This run uses the IHP SG13G2 PDK with a modified .lib file. The gates' delay, capacitance and power values were changed, so the results differ from those of the original IHP SG13G2. The other PDK files (.lef, .gds, wire RC) are unchanged.

===== src/rtl/sample_ser_tx.sv =====
// sample_ser_tx: transmit end of the signed sample link.
// Accepts one parallel sample per valid/ready handshake and sends it bit-serially,
// MSB (index 0) first, with a frame-sync strobe on the first bit.
// Optional build macro SAMPLE_SER_TX_PARITY_EN appends one even-parity bit per frame.
module sample_ser_tx #(
  parameter int WIDTH    = 12,  // sample width, 2..32
  parameter int IDLE_GAP = 1    // forced idle cycles after each frame, 0..15
) (
  input  logic                    clk,
  input  logic                    rst,
  input  logic                    s_valid,
  output logic                    s_ready,
  input  logic signed [0:WIDTH-1] s_data,
  output logic                    tx_bit,
  output logic                    tx_sync,
  output logic                    tx_active,
  output logic                    busy
);

  typedef enum logic [1:0] {
    ST_IDLE  = 2'd0,
    ST_SHIFT = 2'd1,
`ifdef SAMPLE_SER_TX_PARITY_EN
    ST_GAP   = 2'd2,
    ST_PARITY = 2'd3
`else
    ST_GAP   = 2'd2
`endif
  } state_e;

  // Counter holds up to WIDTH (32) presented bits or IDLE_GAP-1 gap cycles.
  localparam logic [5:0] WIDTH_C  = 6'(WIDTH);
  localparam logic [5:0] GAP_LAST = 6'(IDLE_GAP - 1);
  localparam bit         HAS_GAP  = (IDLE_GAP > 0);

  state_e             state_q, state_d;
  logic [5:0]         cnt_q, cnt_d;
  logic [WIDTH-1:0]   sh_q, sh_d;        // remaining bits; [WIDTH-1] is next to send
  logic               tx_bit_q, tx_bit_d;
  logic               tx_sync_q, tx_sync_d;
  logic               tx_active_q, tx_active_d;
  logic               accept;
`ifdef SAMPLE_SER_TX_PARITY_EN
  logic               par_q, par_d;      // even parity of the frame being sent
`endif

  // The producer may only hand over a sample while idle and out of reset.
  assign s_ready   = (state_q == ST_IDLE) && !rst;
  assign accept    = s_valid && s_ready;
  assign busy      = (state_q != ST_IDLE);
  assign tx_bit    = tx_bit_q;
  assign tx_sync   = tx_sync_q;
  assign tx_active = tx_active_q;

  // State, datapath and registered serial outputs.
  // NOTE: clocked state uses non-blocking assignments so every register samples pre-edge values.
  always_ff @(posedge clk or posedge rst) begin
    if (rst) begin
      state_q     <= ST_IDLE;
      cnt_q       <= '0;
      sh_q        <= '0;
      tx_bit_q    <= 1'b0;
      tx_sync_q   <= 1'b0;
      tx_active_q <= 1'b0;
`ifdef SAMPLE_SER_TX_PARITY_EN
      par_q       <= 1'b0;
`endif
    end else begin
      state_q     <= state_d;
      cnt_q       <= cnt_d;
      sh_q        <= sh_d;
      tx_bit_q    <= tx_bit_d;
      tx_sync_q   <= tx_sync_d;
      tx_active_q <= tx_active_d;
`ifdef SAMPLE_SER_TX_PARITY_EN
      par_q       <= par_d;
`endif
    end
  end

  // Next state, bit counter and shift register.
  // NOTE: every combinational output gets a default first so no path leaves it unassigned (no latch).
  always_comb begin
    state_d = state_q;
    cnt_d   = cnt_q;
    sh_d    = sh_q;
`ifdef SAMPLE_SER_TX_PARITY_EN
    par_d   = par_q;
`endif
    unique case (state_q)
      ST_IDLE: begin
        if (accept) begin
          state_d = ST_SHIFT;
          cnt_d   = 6'd1;                      // bit 0 goes out on this edge
          sh_d    = {s_data[1:WIDTH-1], 1'b0};
`ifdef SAMPLE_SER_TX_PARITY_EN
          par_d   = ^s_data;
`endif
        end
      end
      ST_SHIFT: begin
        if (cnt_q == WIDTH_C) begin
          cnt_d = '0;
`ifdef SAMPLE_SER_TX_PARITY_EN
          state_d = ST_PARITY;
`else
          state_d = HAS_GAP ? ST_GAP : ST_IDLE;
`endif
        end else begin
          cnt_d = cnt_q + 6'd1;
          sh_d  = {sh_q[WIDTH-2:0], 1'b0};
        end
      end
`ifdef SAMPLE_SER_TX_PARITY_EN
      ST_PARITY: begin
        cnt_d   = '0;
        state_d = HAS_GAP ? ST_GAP : ST_IDLE;
      end
`endif
      ST_GAP: begin
        if (cnt_q == GAP_LAST) begin
          cnt_d   = '0;
          state_d = ST_IDLE;
        end else begin
          cnt_d = cnt_q + 6'd1;
        end
      end
      default: begin
        state_d = ST_IDLE;
        cnt_d   = '0;
      end
    endcase
  end

  // Next values of the registered serial outputs; idle/gap cycles drive zeros.
  always_comb begin
    tx_bit_d    = 1'b0;
    tx_sync_d   = 1'b0;
    tx_active_d = 1'b0;
    unique case (state_q)
      ST_IDLE: begin
        if (accept) begin
          tx_bit_d    = s_data[0];
          tx_sync_d   = 1'b1;
          tx_active_d = 1'b1;
        end
      end
      ST_SHIFT: begin
        if (cnt_q != WIDTH_C) begin
          tx_bit_d    = sh_q[WIDTH-1];
          tx_active_d = 1'b1;
        end else begin
`ifdef SAMPLE_SER_TX_PARITY_EN
          tx_bit_d    = par_q;
          tx_active_d = 1'b1;
`endif
        end
      end
      default: begin
        tx_bit_d    = 1'b0;
      end
    endcase
  end

endmodule


===== config.mk =====
export PLATFORM = ihp-sg13g2
export DESIGN_NAME = sample_ser_tx
export DESIGN_NICKNAME = d
export VERILOG_FILES = /design/src/rtl/sample_ser_tx.sv
export SDC_FILE = /design/constraint.sdc
export NUM_CORES = 1
export LEC_CHECK = 0
export ABC_AREA = 1
export BUFFER_PORTS_ARGS = -buffer_cell sg13g2_buf_2
export CORE_ASPECT_RATIO = 1.5
export CORE_UTILIZATION = 33
export CTS_CLUSTER_SIZE = 6
export DETAILED_ROUTE_END_ITERATION = 10
export HOLD_SLACK_MARGIN = 0.02
export LIB_FILES = /design/modified/sg13g2_stdcell_typ_1p20V_25C.lib
export PLACE_DENSITY = 0.48
export SYNTH_ARGS = -nofsm -noshare
export SYNTH_HDL_FRONTEND = slang
export SYNTH_SLANG_ARGS = --single-unit

===== constraint.sdc =====
create_clock -name clk -period 2.3 [get_ports clk]
set_input_delay 0.46 -clock clk [delete_from_list [all_inputs] [get_ports clk]]
set_output_delay 0.46 -clock clk [all_outputs]
set_load 0.01 [all_outputs]

===== ihp-sg13g2_excerpts/config.mk =====
# Excerpt of ihp-sg13g2/config.mk
# The design's config.mk overrides what is set with ?=.
export DONT_USE_CELLS += \
sg13g2_lgcp_1 \
sg13g2_sighold \
sg13g2_slgcp_1 \
sg13g2_dfrbp_2
export MIN_ROUTING_LAYER    ?= Metal2
export MAX_ROUTING_LAYER    ?= Metal5

===== ihp-sg13g2_excerpts/tech.lef =====
# Excerpt of ihp-sg13g2/lef/sg13g2_tech.lef
LAYER Metal2
  TYPE ROUTING ;
  DIRECTION VERTICAL ;
  PITCH 0.48 ;
  WIDTH 0.20 ;
END Metal2
LAYER Metal3
  TYPE ROUTING ;
  DIRECTION HORIZONTAL ;
  PITCH 0.42 ;
  WIDTH 0.20 ;
END Metal3
LAYER Metal4
  TYPE ROUTING ;
  DIRECTION VERTICAL ;
  PITCH 0.48 ;
  WIDTH 0.20 ;
END Metal4
LAYER Metal5
  TYPE ROUTING ;
  DIRECTION HORIZONTAL ;
  PITCH 0.42 ;
  WIDTH 0.20 ;
END Metal5
# Excerpt of ihp-sg13g2/lef/sg13g2_stdcell.lef
SITE CoreSite
  CLASS CORE ;
  SIZE 0.48 BY 3.78 ;
END CoreSite

===== ihp-sg13g2_excerpts/setRC.tcl =====
# Excerpt of ihp-sg13g2/setRC.tcl
# Resistance in kohm and capacitance in pF, per um of wire. Final timing uses extracted values instead.
set_layer_rc -layer Metal2 -resistance 2.53519E-03 -capacitance 1.69121E-04
set_layer_rc -layer Metal3 -resistance 1.54329E-03 -capacitance 1.82832E-04
set_layer_rc -layer Metal4 -resistance 6.31424E-04 -capacitance 1.66454E-04
set_layer_rc -layer Metal5 -resistance 6.84051E-04 -capacitance 8.57431E-05
set_wire_rc -signal -resistance 2.07259E-03 -capacitance 1.73072E-04
set_wire_rc -clock -resistance 2.48603E-03 -capacitance 1.44812E-04

===== ihp-sg13g2_excerpts/modified/cells.lib =====
/* modified .lib: these are not the original PDK's values */
/* An excerpt, not the whole library; the values are the modified ones that the flow read. Cells:
   for some kinds of gate, the type with the most total area after synthesis of run 1. It also
   covers part of the worst setup path after synthesis of run 1. Delay tables are given for some
   arcs of that path, cut to the rows and columns near its slews and loads. The other tables are
   samples, cut to their first index points. Everything else is left out. */
/* /design/modified/sg13g2_stdcell_typ_1p20V_25C.lib (modified) */
library (sg13g2_stdcell_typ_1p20V_25C) {
  delay_model : table_lookup;
  capacitive_load_unit (1,pf);
  leakage_power_unit : "1pW";
  time_unit : "1ns";
  voltage_unit : "1V";
  nom_voltage : 1.2;
  power_lut_template (POWER_7x7ds1) {
    variable_1 : input_transition_time;
    variable_2 : total_output_net_capacitance;
  }
  lu_table_template (TIMING_DELAY_7x7ds1) {
    variable_1 : input_net_transition;
    variable_2 : total_output_net_capacitance;
  }
  power_lut_template (passive_POWER_7x1ds1) {
    variable_1 : input_transition_time;
  }
  cell (sg13g2_a21oi_1) {
    area : 9.072;
    cell_leakage_power : 186.598;
    pin (Y) {
      direction : "output";
      function : "!((A1*A2)+B1)";
      timing () {
        related_pin : "A1";
        timing_sense : negative_unate;
        timing_type : combinational;
        cell_fall (TIMING_DELAY_7x7ds1) {
          index_1 ("0.174, 0.3294, 0.6408, 1.263");
          index_2 ("0.001, 0.0234");
          values ( \
            "0.0729677, 0.179118", \
            "0.094185, 0.228272", \
            "0.123801, 0.30161", \
            "0.163421, 0.406162" \
          );
        }
      }
      internal_power () {
        related_pin : "B1";
        rise_power (POWER_7x7ds1) {
          index_1 ("0.0186, 0.0966, 0.174");
          index_2 ("0.001, 0.0234, 0.039");
          values ( \
            "0.00167563, 0.00200996, 0.00197912", \
            "0.00163122, 0.00182401, 0.00185989", \
            "0.00174628, 0.00176681, 0.00181127" \
          );
        }
      }
    }
    pin (A1) {
      direction : "input";
      capacitance : 0.00334545;
    }
    pin (A2) {
      direction : "input";
      capacitance : 0.00338493;
    }
    pin (B1) {
      direction : "input";
      capacitance : 0.0031949;
    }
  }
  cell (sg13g2_buf_8) {
    area : 23.5872;
    cell_leakage_power : 1045.96;
    pin (X) {
      direction : "output";
      function : "A";
      timing () {
        related_pin : "A";
        timing_sense : positive_unate;
        timing_type : combinational;
        cell_rise (TIMING_DELAY_7x7ds1) {
          index_1 ("0.0186, 0.0966, 0.174");
          index_2 ("0.001, 0.1872, 0.312");
          values ( \
            "0.0391093, 0.0900977, 0.120805", \
            "0.0655749, 0.117387, 0.147989", \
            "0.0827932, 0.135979, 0.166516" \
          );
        }
      }
    }
    pin (A) {
      direction : "input";
      capacitance : 0.00942236;
    }
  }
  cell (sg13g2_dfrbpq_1) {
    area : 48.9888;
    cell_leakage_power : 1107.82;
    pin (Q) {
      direction : "output";
      function : "IQ";
      timing () {
        related_pin : "CLK";
        timing_sense : non_unate;
        timing_type : rising_edge;
        cell_rise (TIMING_DELAY_7x7ds1) {
          index_1 ("0.0186, 0.0966");
          index_2 ("0.001, 0.0234");
          values ( \
            "0.154749, 0.21934", \
            "0.191944, 0.257105" \
          );
        }
      }
    }
    pin (CLK) {
      direction : "input";
      capacitance : 0.00321283;
      internal_power () {
        rise_power (passive_POWER_7x1ds1) {
          index_1 ("0.0186, 0.0966, 0.174");
          values ( \
            "0.00972118, 0.00938124, 0.00940447" \
          );
        }
      }
    }
    pin (D) {
      direction : "input";
      capacitance : 0.00164676;
    }
    pin (RESET_B) {
      direction : "input";
      capacitance : 0.00590053;
    }
    ff (IQ,IQN) {
      clear : "RESET_B'";
      clocked_on : "CLK";
      next_state : "D";
    }
  }
  cell (sg13g2_inv_1) {
    area : 5.4432;
    cell_leakage_power : 93.8748;
    pin (Y) {
      direction : "output";
      function : "!(A)";
      timing () {
        related_pin : "A";
        timing_sense : negative_unate;
        timing_type : combinational;
        cell_rise (TIMING_DELAY_7x7ds1) {
          index_1 ("0.0186, 0.0966, 0.174");
          index_2 ("0.108, 0.18");
          values ( \
            "0.360363, 0.585535", \
            "0.410696, 0.636809", \
            "0.458616, 0.683558" \
          );
        }
      }
    }
    pin (A) {
      direction : "input";
      capacitance : 0.00341227;
    }
  }
  cell (sg13g2_nand2_1) {
    area : 7.2576;
    pin (Y) {
      direction : "output";
      function : "!(A*B)";
      timing () {
        related_pin : "A";
        timing_sense : negative_unate;
        timing_type : combinational;
        cell_rise (TIMING_DELAY_7x7ds1) {
          index_1 ("0.174, 0.3294, 0.6408");
          index_2 ("0.001, 0.0234");
          values ( \
            "0.034133, 0.102884", \
            "0.042421, 0.135882", \
            "0.0518307, 0.18379" \
          );
        }
      }
      timing () {
        related_pin : "B";
        timing_sense : negative_unate;
        timing_type : combinational;
        cell_fall (TIMING_DELAY_7x7ds1) {
          index_1 ("0.0186, 0.0966");
          index_2 ("0.001, 0.0234, 0.039");
          values ( \
            "0.0220884, 0.0807503, 0.120871", \
            "0.0376075, 0.103988, 0.144603" \
          );
        }
      }
    }
    pin (A) {
      direction : "input";
      capacitance : 0.00380943;
    }
    pin (B) {
      direction : "input";
      capacitance : 0.00393112;
    }
  }
  cell (sg13g2_nand2_2) {
    area : 10.8864;
    cell_leakage_power : 216.803;
    pin (Y) {
      direction : "output";
      function : "!(A*B)";
      internal_power () {
        related_pin : "B";
        rise_power (POWER_7x7ds1) {
          index_1 ("0.0186, 0.0966, 0.174");
          index_2 ("0.001, 0.0468, 0.078");
          values ( \
            "0.00257119, 0.00279344, 0.00275532", \
            "0.00238357, 0.00261044, 0.00263833", \
            "0.00256245, 0.00256007, 0.00259669" \
          );
        }
      }
    }
    pin (A) {
      direction : "input";
      capacitance : 0.00738094;
    }
    pin (B) {
      direction : "input";
      capacitance : 0.00754133;
    }
  }
  cell (sg13g2_nor2_1) {
    area : 7.2576;
    cell_leakage_power : 166.676;
    pin (Y) {
      direction : "output";
      function : "!(A+B)";
      timing () {
        related_pin : "A";
        timing_sense : negative_unate;
        timing_type : combinational;
        cell_rise (TIMING_DELAY_7x7ds1) {
          index_1 ("0.0186, 0.0966, 0.174");
          index_2 ("0.001, 0.0234, 0.039");
          values ( \
            "0.0381726, 0.157354, 0.239053", \
            "0.0597056, 0.185676, 0.26765", \
            "0.0714059, 0.210388, 0.293408" \
          );
        }
      }
    }
    pin (A) {
      direction : "input";
      capacitance : 0.00413532;
    }
    pin (B) {
      direction : "input";
      capacitance : 0.00396992;
    }
  }
  cell (sg13g2_xnor2_1) {
    area : 14.5152;
    cell_leakage_power : 446.016;
    pin (Y) {
      direction : "output";
      function : "!(A^B)";
      timing () {
        related_pin : "A";
        timing_sense : non_unate;
        timing_type : combinational;
        cell_rise (TIMING_DELAY_7x7ds1) {
          index_1 ("0.0186, 0.0966, 0.174");
          index_2 ("0.001, 0.0234, 0.039");
          values ( \
            "0.0391652, 0.134219, 0.19897", \
            "0.0589952, 0.15738, 0.222393", \
            "0.071314, 0.177384, 0.242959" \
          );
        }
      }
    }
    pin (A) {
      direction : "input";
      capacitance : 0.00590288;
    }
    pin (B) {
      direction : "input";
      capacitance : 0.00534273;
    }
  }
}

# results with the modified .lib
# After elaboration in Yosys (flattened, before gate mapping)
# Cells that the tools add are included.
word_totals:
  register_bits: 23
  in_bits: 15
  out_inout_bits: 5
  word_cells: 42
op_classes:
  add_sub_neg: 1
  eq_ne: 8
  mux: 18
  n_reduce_logical: 9
ops:
  columns: ["cell", "n"]
  rows:
  - ["$mux 12", 2]
  - ["$pmux 12 s2", 1]
  - ["$mux 6", 3]
  - ["$pmux 6 s3", 1]
  - ["$ne 2x2->1 const B", 4]
  - ["$add 6x1->6 const B", 1]
  - ["$eq 6x4->1 const B", 1]
  - ["$logic_not 6->1", 1]
  - ["$mux 2", 3]
  - ["$ne 6x4->1 const B", 1]
  - ["$pmux 2 s3", 1]
  - ["$reduce_and 3->1", 2]
  - ["$mux 1", 5]
  - ["$pmux 1 s2", 2]
  - ["$reduce_bool 2->1", 2]
  - ["$eq 2x1->1 const B", 1]
  - ["$eq 2x2->1 const B", 1]
  - ["$logic_and 1x1->1", 2]
  - ["$logic_not 2->1", 1]
  - ["$logic_not 1->1", 1]

# Logic depth before layout (Yosys ltp)
# Gate-level depths: netlist of run 1.
depth:
  depth_word: 5
  depth_mapped: 8
  depth_no_buf: 7

# Least setup slack after synthesis of run 1
# Ideal clock, no wire load.
synth_path:
  path_kind: "input-to-reg"
  from: "input rst"
  to: "register cnt_q[1]"
  setup_time_ns: 0.115
  arrival_ns: 1.220
  required_ns: 2.185
  path_slack_ns: 0.965
  path_stages: 4
  path_buffers: 0
  cell_sequence: "inv_1 -> a21oi_1 -> nand2_1 -> nand2_1"
synth_between:
  elab_chain_cells: 4
synth_lines:
  columns: ["element", "line", "source"]
  rows:
  - ["start: declaration", "10", "input logic rst,"]
  - ["$logic_not 1->1 (no line)", null, null]
  - ["$logic_and 1x1->1", "48", "assign s_ready = (state_q == ST_IDLE) && !rst;"]
  - ["$logic_and 1x1->1", "49", "assign accept = s_valid && s_ready;"]
  - ["$ne 2x2->1 (no line)", null, null]
  - ["end signal: assignment", "70", "cnt_q <= cnt_d;"]
  - ["end: declaration", "37", "logic [5:0] cnt_q, cnt_d;"]
# Every way passes these cells.
# A chain may end at the register's enable or synchronous reset.

# Worst setup path in the final report of run 1
layout_path:
  from: "input rst"
  to: "output s_ready"
layout_between:
  elab_chain_cells: 2
layout_lines:
  columns: ["element", "line", "source"]
  rows:
  - ["$logic_not 1->1 (no line)", null, null]
  - ["$logic_and 1x1->1", "48", null]
  - ["end: declaration", "12", "output logic s_ready,"]
# Every way passes these cells.

# Use of the excerpt's cells after synthesis of run 1
synth_cells_by_type:
  columns: ["cell", "n", "total_area_um2"]
  rows:
  - ["dfrbpq_1", 22, 1077.8]
  - ["nand2_2", 23, 250.4]
  - ["nand2_1", 34, 246.8]
  - ["a21oi_1", 11, 99.8]
  - ["nor2_1", 13, 94.3]
  - ["inv_1", 15, 81.6]
  - ["buf_8", 2, 47.2]
  - ["xnor2_1", 2, 29.0]
  - ["other types (9)", 30, 297.6]
  - ["all cells", 152, 2224.5]

# Worst setup path after synthesis of run 1, arc by arc
# Ideal clock, no wire load.
synth_path_start:
  path_kind: "input-to-reg"
  input_arrival_ns: 0.4600
synth_arcs:
  columns: ["cell", "pins", "edge_in_out", "input_transition_ns", "load_pF", "arc_delay_ns"]
  rows:
  - ["inv_1", "A->Y", "fall->rise", 0.0000, 0.1334, 0.4276]
  - ["a21oi_1", "A1->Y", "rise->fall", 0.6128, 0.0188, 0.2591]
  - ["nand2_1", "A->Y", "fall->rise", 0.1967, 0.0041, 0.0453]
  - ["nand2_1", "B->Y", "rise->fall", 0.0371, 0.0017, 0.0276]
synth_path_end:
  arrival_ns: 1.2196
  required_ns: 2.1851
  path_slack_ns: 0.9655

# results with the modified .lib
==> flow_summary.json, run 1 <==
{
  "outcome": "finished, final reports clean",
  "synthToLayoutAreaGrowth_pct": 11.3,
  "postCtsSetupBuffers": 0,
  "p_per_area_mw_per_mm2": 553,
  "worstPathCellList": "buf_2 > nor2_2 > buf_2",
  "yosysSeqAreaShare_pct": 48.5,
  "fill_cells": 442,
  "fin_crit_ns": 1.10,
  "ys_ff_latch": 22,
  "cts_inserted_buffers": 5,
  "htreeDepth": 2,
  "place.gp.congestion": 0.486,
  "rsz0062_at_grt": "false",
  "timing.hold.ws_ns": 0.266,
  "worst_path_largest_cell_delay_ns": 0.07,
  "dr.first_iter.drc_count": 33,
  "core_mm2": 0.00656,
  "endpoint_kind": "output pin",
  "die_area_mm2": 0.0138,
  "power.total_w": 0.00137,
  "metal3_usage_pct": 6.46,
  "clock-sinks": 22,
  "nets": 199,
  "antenna_left": 0,
  "placed_area_mm2": 0.00239,
  "first_pass_iters": 4,
  "final_cell_count_no_fill": 184,
  "min_period_over_period_pct": 48.0,
  "worstHoldPathType": "flop to flop",
  "fmax_mhz": 906,
  "path_class": "primary input to output pin",
  "clk_path_buf_depth": 2,
  "finalSetupViolCount": 0,
  "irDropWorstVdd_v": 0.00465,
  "syn_area_per_cell_um2": 14.6,
  "grt_util_metal4_pct": 0,
  "wire_per_inst_um": 19.9,
  "drc": 0,
  "cp.required_ns": 1.84,
  "ctsHoldBuffers": 0,
  "viasPerCell": 5.24,
  "crit_slowest_cell": "nor2_2",
  "slew_headroom_pct": 91.3,
  "drv_fanout": 0,
  "numPortBuffers": 19,
  "taps": 0,
  "wl_um": 3670,
  "diodes": 0,
  "cp.depth": 3,
  "post_cts_resized": 0,
  "maxSlewViolCount": 0,
  "grt_first_pass_wirelength_um": 6080,
  "vias": 965,
  "worstRegToRegCells": 7,
  "grt_usage_pct": 4.13,
  "cp.arrival_ns": 0.64,
  "synthTopCellsByArea": "dfrbpq_1 48%, nand2_2 11%, nand2_1 11%",
  "tightest_slew_ns": 0.218,
  "grt_use_metal2_pct": 10.7,
  "worst-path-buf-inv": 2,
  "synth_largest_area_cell": "dfrbpq_1",
  "grt_max_degree": 9,
  "ys_types": 17,
  "setup.worst_path.start_class": "primary input",
  "die_w_um": 102,
  "cpLargestDelayFamily": "buffers and inverters",
  "leakagePower_nw": 350,
  "cts_tree": "built",
  "grt_pass1_vias": 1001,
  "cts_root_buf": "buf_4",
  "yosysTopAreaCellShare_pct": 48.5,
  "hpwl_um": 2880,
  "start_util_pct": 33.9,
  "antenna_found_initial": 0,
  "whs_path_depth": 2,
  "dp.cells": 177,
  "clk_pin_slew_ns": 0.03,
  "stdcell_area_mm2": 0.00247,
  "synth_area_mm2": 0.00222,
  "synth_warnings": 1,
  "io_pins": 20,
  "cp_max_fo": 2,
  "rows": 26,
  "gr-max-usage-layer": "Metal2",
  "synthesis.instances": 152,
  "hold_viol": 0,
  "path_common_cell": "buf_2",
  "clk_latency_ns": 0.13,
  "grt.overflow.total": 0,
  "layout-drive-gt1-share_pct": 29.3,
  "cap_violations": 0,
  "fp.dieH_um": 136,
  "synth_nets": 167,
  "timing.setup.tns_ns": 0,
  "finClkSkew_ns": 0.00291
}
==> layout by cell type (no fill, tap or decap), types with 5 or more instances in the layout <==
master    Yosys  layout
buf_2         1      19
nor2_1       13      13
nand3_1      16      16
a21oi_1      11      11
nand2_2      23      23
dfrbpq_1     22      22
buf_1         0      11
inv_1        15      17
nand2_1      34      34
buf_4         2       5
==> registers in the layout, summed over array words and instances, names as in the netlist <==
register and cells:
tx_bit 1, cnt_q 6, sh_q 11, state_q 2, tx_active 1, tx_sync 1
==> final cells by class <==
type	count	area, um2	share of cell area (%)
clock buffer	5	72.6	2.93
inverter	19	114	4.62
sequential	22	1080	43.5
timing repair buffer	30	252	10.2
clock inverter	2	10.9	0.440
multi-input combinational	106	947	38.3
==> cells in the mapped netlist <==
master and count:
a21oi_1 11, nand3_1 16, inv_1 15, nor2_1 13
nand2_1 34, nand2_2 23, dfrbpq_1 22, xnor2_1 2
nand2b_1 1, nor2_2 3, buf_4 2, buf_8 2
buf_2 1, inv_4 1, xor2_1 1, nand3b_1 2
inv_2 3
==> logic make-up (layout without fill, tap and decap cells) <==
family / count (synthesis) / count (layout) / synth area share [%]
and+or+nand+nor: 92 / 92 / 36.1
DFF: 22 / 22 / 48.5
xor gates and xnor gates: 3 / 3 / 1.96
buffers and inverters: 24 / 56 / 8.97
AOI/OAI and AO/OA: 11 / 11 / 4.49
==> report_power, final <==
| part | total (W) | internal (W) | switching (W) |
|---|---|---|---|
| Clock | 0.000143 | 0.0000494 | 0.0000936 |
| Combinational | 0.000480 | 0.000138 | 0.000341 |
| Sequential | 0.000745 | 0.000659 | 0.0000856 |
==> layer usage <==
metal | vias to the layer above | wire length (um)
Metal3 | 8 | 1660
Metal1 | 550 | -
Metal5 | - | 0
Metal2 | 407 | 1990
Metal4 | 0 | 18
==> tightest hold or removal path, delay by kind of cell, from the launching register on <==
family	cells	cell delay, ns
DFF	1	0.18
and+or+nand+nor	2	0.05
==> through the flow <==
| stage | setup WS, ns | util, % |
|---|---|---|
| global route | 1.18 | 37.7 |
| floorplan | 0.965 | - |
| global placement | 1.20 | 36.5 |
| detailed placement | 1.20 | 36.5 |
| CTS | 1.20 | 37.7 |
| finish | 1.20 | 37.7 |
==> path summary, 6_finish.rpt <==
path	start	to	slack, ns
setup / recovery	rst	s_ready	1.20
hold / removal	sh_q[1]	sh_q[1]	0.27
setup reg to reg	cnt_q[0]	sh_q[2]	1.34
hold reg to reg	sh_q[1]	sh_q[1]	0.27
max in group asynchronous	rst	tx_active	1.36
min in group asynchronous	rst	cnt_q[3]	0.72
Note: power is estimated with default switching activity, not from simulation.
==> run 2: changes to the inputs <==
==> constraint.sdc (replaced) <==
create_clock -name clk -period 1.05 [get_ports clk]
set_input_delay 0.21 -clock clk [delete_from_list [all_inputs] [get_ports clk]]
set_output_delay 0.21 -clock clk [all_outputs]
set_load 0.01 [all_outputs]
# results with the modified .lib
==> flow_summary.json, run 2 (same netlist as run 1, synthesis figures left out) <==
{
  "outcome": "finished, final reports clean",
  "final_cell_mix": "34 x nand2_1, 23 x nand2_2, 22 x dfrbpq_1",
  "multi_input_area_um2": 947,
  "worstRegToRegCells": 7,
  "antenna_left": 0,
  "dp_slack_ns": 0.205,
  "die_area_mm2": 0.0138,
  "grt_pass1_vias": 1020,
  "largest_registers": "sh_q (11), cnt_q (6), state_q (2)",
  "cts_root_buf": "buf_4",
  "layout-drive-gt1-share_pct": 30.6,
  "whs_path_depth": 3,
  "rows": 26,
  "grt_usage_pct": 4.23,
  "dr.first_iter.drc_count": 61,
  "irDropWorstVdd_v": 0.0111,
  "htreeDepth": 2,
  "worst-path-buf-inv": 1,
  "timing.setup.tns_ns": 0,
  "p_per_area_mw_per_mm2": 1210,
  "worstPathCellList": "nand2_1 > nand3b_1 > nand2_2 > nand2_2 > buf_2 > nand2_1 > nand2_1",
  "regMostFlops": "sh_q",
  "seqCellArea_mm2": 0.00108,
  "cp.arrival_ns": 0.87,
  "viasPerCell": 5.43,
  "taps": 0,
  "slew_headroom_pct": 91.2,
  "cp.depth": 7,
  "numPortBuffers": 19,
  "finalWorstSetupSlack_ns": 0.203,
  "path_common_cell": "nand2_1",
  "largest_reg_flops": 11,
  "wl_um": 3820,
  "maxSlewViolCount": 0,
  "worst_path_largest_cell_delay_ns": 0.24,
  "grt.overflow.total": 0,
  "clk_pin_slew_ns": 0.03,
  "first_pass_iters": 4,
  "core_mm2": 0.00656,
  "diodes": 0,
  "post_cts_resized": 0,
  "cts_tree": "built",
  "fmax_mhz": 1180,
  "clk_path_buf_depth": 2,
  "cts_inserted_buffers": 5,
  "worstHoldPathType": "primary input to flop",
  "drv_fanout": 0,
  "grt_first_pass_wirelength_um": 6200,
  "start_util_pct": 33.9,
  "setup.worst_path.start_class": "flop",
  "tightest_slew_ns": 0.220,
  "fp.dieH_um": 136,
  "vias": 993,
  "endpoint_kind": "flop",
  "nets": 198,
  "reg2reg_slack_ns": 0.20,
  "cpLargestDelayFamily": "simple AND/OR/NAND/NOR gates",
  "crit_slowest_cell": "dfrbpq_1",
  "wire_per_inst_um": 20.8,
  "hpwl_um": 3030,
  "clock-sinks": 22,
  "fill_cells": 441,
  "min_period_over_period_pct": 80.7,
  "synthToLayoutAreaGrowth_pct": 11.1,
  "place.gp.congestion": 0.467,
  "path_class": "flop to flop",
  "clk_latency_ns": 0.13,
  "hold_viol": 0,
  "io_pins": 20,
  "cp_max_fo": 8,
  "power.total_w": 0.00300,
  "die_w_um": 102,
  "rsz0062_at_grt": "false",
  "grt_max_degree": 9,
  "finClkSkew_ns": 0.00178,
  "finish.utilization_pct": 37.7,
  "antenna_found_initial": 0,
  "finalSetupViolCount": 0,
  "cap_violations": 0,
  "drc": 0,
  "postCtsSetupBuffers": 0,
  "fin_crit_ns": 0.847,
  "final_common_cell": "nand2_1",
  "leakagePower_nw": 350,
  "ctsHoldBuffers": 0,
  "cp.required_ns": 1.07
}
[run 2: cell count changes in the layout (fill, tap and decap cells not counted), sizes merged]
| cell | before | now |
|---|---|---|
| buf | 35 | 34 |
[run 2: layer usage]
layer	GRT usage (%)	part of all wire, %	wire length [um]	vias up
Metal1	-	-	-	551
Metal5	0	0	0	-
Metal2	11.5	58	2220	436
Metal4	0	1.1	42	0
Metal3	6.23	41	1550	6
[run 2: final cells by class]
type                       instances  share of cell area, %
sequential                        22                   43.6
clock buffer                       5                   2.94
clock inverter                     2                  0.441
multi-input combinational        106                   38.3
inverter                          19                   4.70
timing repair buffer              29                   9.99
[run 2: stage by stage]
| stage | instances | area [um2] | hold WS, ns |
|---|---|---|---|
| after floorplan | 152 | 2230 | 0.245 |
| after global placement | 176 | 2390 | 0.256 |
| after detailed placement | 176 | 2390 | 0.264 |
| after CTS | 183 | 2470 | 0.194 |
| after global routing | 183 | 2470 | 0.198 |
| final | 183 | 2470 | 0.198 |
[run 2: report_power, final]
| group | switching [W] | internal, W |
|---|---|---|
| clock | 0.000203 | 0.000108 |
| sequential | 0.000183 | 0.00144 |
| combinational | 0.000755 | 0.000303 |
| total | 0.00114 | 0.00186 |
[run 2: tightest hold or removal path, cell delays in order]
cell     delay (ns)
buf_2          0.04
nand2_1        0.02
nand2_1        0.02
[run 2: worst paths after layout]
path | to | start
setup / recovery | sh_q[10] | cnt_q[2]
hold reg to reg | sh_q[9] | sh_q[9]
setup reg to reg | sh_q[10] | cnt_q[2]
min in group asynchronous | cnt_q[4] | rst
hold / removal | tx_bit | s_data[0]
max in group asynchronous | sh_q[2] | rst
==> run 3: changes to the inputs <==
==> constraint.sdc (replaced) <==
create_clock -name clk -period 0.8 [get_ports clk]
set_input_delay 0.16 -clock clk [delete_from_list [all_inputs] [get_ports clk]]
set_output_delay 0.16 -clock clk [all_outputs]
set_load 0.01 [all_outputs]
# results with the modified .lib
==> flow_summary.json, run 3 (same netlist as run 1, synthesis figures left out) <==
{
  "p_clk_share_pct": 10.2,
  "leakagePower_nw": 343,
  "diodes": 0,
  "layout-drive-gt1-share_pct": 31.1,
  "endpoint_kind": "output pin",
  "intPower_w": 0.00254,
  "io_pins": 20,
  "cts_root_buf": "buf_4",
  "largest_reg_flops": 11,
  "postCtsSetupBuffers": 0,
  "largest_registers": "sh_q (11), cnt_q (6), state_q (2)",
  "slew_headroom_pct": 92.4,
  "dr.max_layer_used": "Metal4",
  "dr.first_iter.drc_count": 47,
  "fmax_mhz": 1350,
  "drv_fanout": 0,
  "place.gp.congestion": 0.475,
  "power.total_w": 0.00409,
  "final_cell_mix": "34 x nand2_1, 23 x nand2_2, 22 x dfrbpq_1, 22 x buf_2, 17 x buf_1",
  "htreeDepth": 2,
  "path_class": "flop to output pin",
  "grt_max_degree": 9,
  "cp.required_ns": 0.64,
  "viasPerCell": 5.05,
  "fill_cells": 437,
  "numPortBuffers": 19,
  "finClkSkew_ns": 0.00442,
  "antenna_found_initial": 0,
  "cp.arrival_ns": 0.58,
  "wl_metal2_um": 2210,
  "outcome": "finished, final reports clean",
  "clock-sinks": 22,
  "cap_violations": 0,
  "finalSetupViolCount": 0,
  "worstSetupEndpoint": "s_ready",
  "dp.cells": 189,
  "fin_crit_ns": 0.740,
  "wire_per_inst_um": 18.9,
  "r2r-end": "sh_q[3]",
  "clk_pin_slew_ns": 0.03,
  "rsz0062_at_grt": "false",
  "stdcell_area_mm2": 0.00261,
  "cts_inserted_buffers": 5,
  "crit_start": "state_q[0]",
  "grt_usage_pct": 4.31,
  "multi_input_area_um2": 947,
  "worstRegToRegCells": 6,
  "vias": 989,
  "first_pass_iters": 4,
  "final_common_cell": "nand2_1",
  "grt_first_pass_wirelength_um": 6370,
  "cts_tree": "built",
  "tightest_slew_ns": 0.191,
  "antenna_left": 0,
  "clk_path_buf_depth": 2,
  "rows": 26,
  "swShare_pct": 38.0,
  "die_w_um": 102,
  "maxSlewViolCount": 0,
  "fp.dieH_um": 136,
  "start_util_pct": 33.9,
  "die_area_mm2": 0.0138,
  "p_per_area_mw_per_mm2": 1570,
  "core_mm2": 0.00656,
  "hpwl_um": 3030,
  "drc": 0,
  "rr_startpoint": "cnt_q[0]",
  "placed_area_mm2": 0.00252,
  "worstHoldPathType": "primary input to flop",
  "regMostFlops": "sh_q",
  "irDropWorstVdd_v": 0.0233,
  "cp_max_fo": 3,
  "power_switching_w": 0.00155,
  "wl_metal3_um": 1490,
  "wl_metal4_um": 3,
  "reg2reg_slack_ns": 0.08,
  "synthToLayoutAreaGrowth_pct": 17.3,
  "final_cell_count_no_fill": 196,
  "wl_um": 3710,
  "p_comb_share_pct": 38.8,
  "nets": 211,
  "clk_latency_ns": 0.13,
  "grt.overflow.total": 0,
  "seq_power_share_pct": 51.0,
  "setup.worst_path.start_class": "flop",
  "min_period_over_period_pct": 92.5,
  "taps": 0,
  "seqCellArea_mm2": 0.00108,
  "grt_pass1_vias": 1093,
  "timing.setup.tns_ns": 0,
  "hold_viol": 0
}
-- run 3: cell types whose count changed in the layout (fill, tap and decap cells not counted) --
cell | previous run | this run
buf_2 | 20 | 22
buf_4 | 5 | 6
buf_1 | 9 | 17
buf_8 | 0 | 2
-- run 3: worst min path at each step --
stage	start	depth (start not counted)	endpoint
floorplan	s_data[0]	2	tx_bit
global placement	sh_q[10]	2	sh_q[10]
detailed placement	sh_q[10]	2	sh_q[10]
CTS	s_data[0]	3	tx_bit
global route	s_data[0]	3	tx_bit
finish	s_data[11]	3	sh_q[1]
-- run 3: area by class of cell --
| type | count | share of cell area, % |
|---|---|---|
| timing repair buffer | 42 | 14.7 |
| multi-input combinational | 106 | 36.3 |
| sequential | 22 | 41.3 |
| inverter | 19 | 4.45 |
| clock inverter | 2 | 0.417 |
| clock buffer | 5 | 2.78 |
-- run 3: layer usage --
layer   vias to the layer above  global-route usage, %
Metal2                      414                   12.1
Metal1                      573                      -
Metal3                        2                   6.10
Metal4                        0                      0
Metal5                        -                      0
-- run 3: what timing repair did --
item,CTS,global route
resized for setup,0,1
setup endpoints to repair,0,7
hold buffers,0,0
-- run 3: power by group through the flow --
stage | clock network, W | logic (W) | registers, W
floorplan | 0 | 0.00116 | 0.00211
global placement | 0 | 0.00159 | 0.00209
detailed placement | 0 | 0.00160 | 0.00210
CTS | 0.000433 | 0.00160 | 0.00209
global route | 0.000467 | 0.00183 | 0.00212
finish | 0.000418 | 0.00159 | 0.00209
-- run 3: per-stage QoR --
stage	util, %	setup WS, ns	hold WS [ns]
after global routing	39.8	0.00811	0.146
after floorplan	-	0.0441	0.234
after detailed placement	38.5	0.0522	0.265
final	39.8	0.0597	0.147
after global placement	38.5	0.0610	0.259
after CTS	39.8	0.0375	0.144
-- run 3: critical path: stages (launching register included) --
cell and delay [ns]:
dfrbpq_1 0.21, inv_2 0.06, nand2_2 0.05, nor2_2 0.07, buf_2 0.07
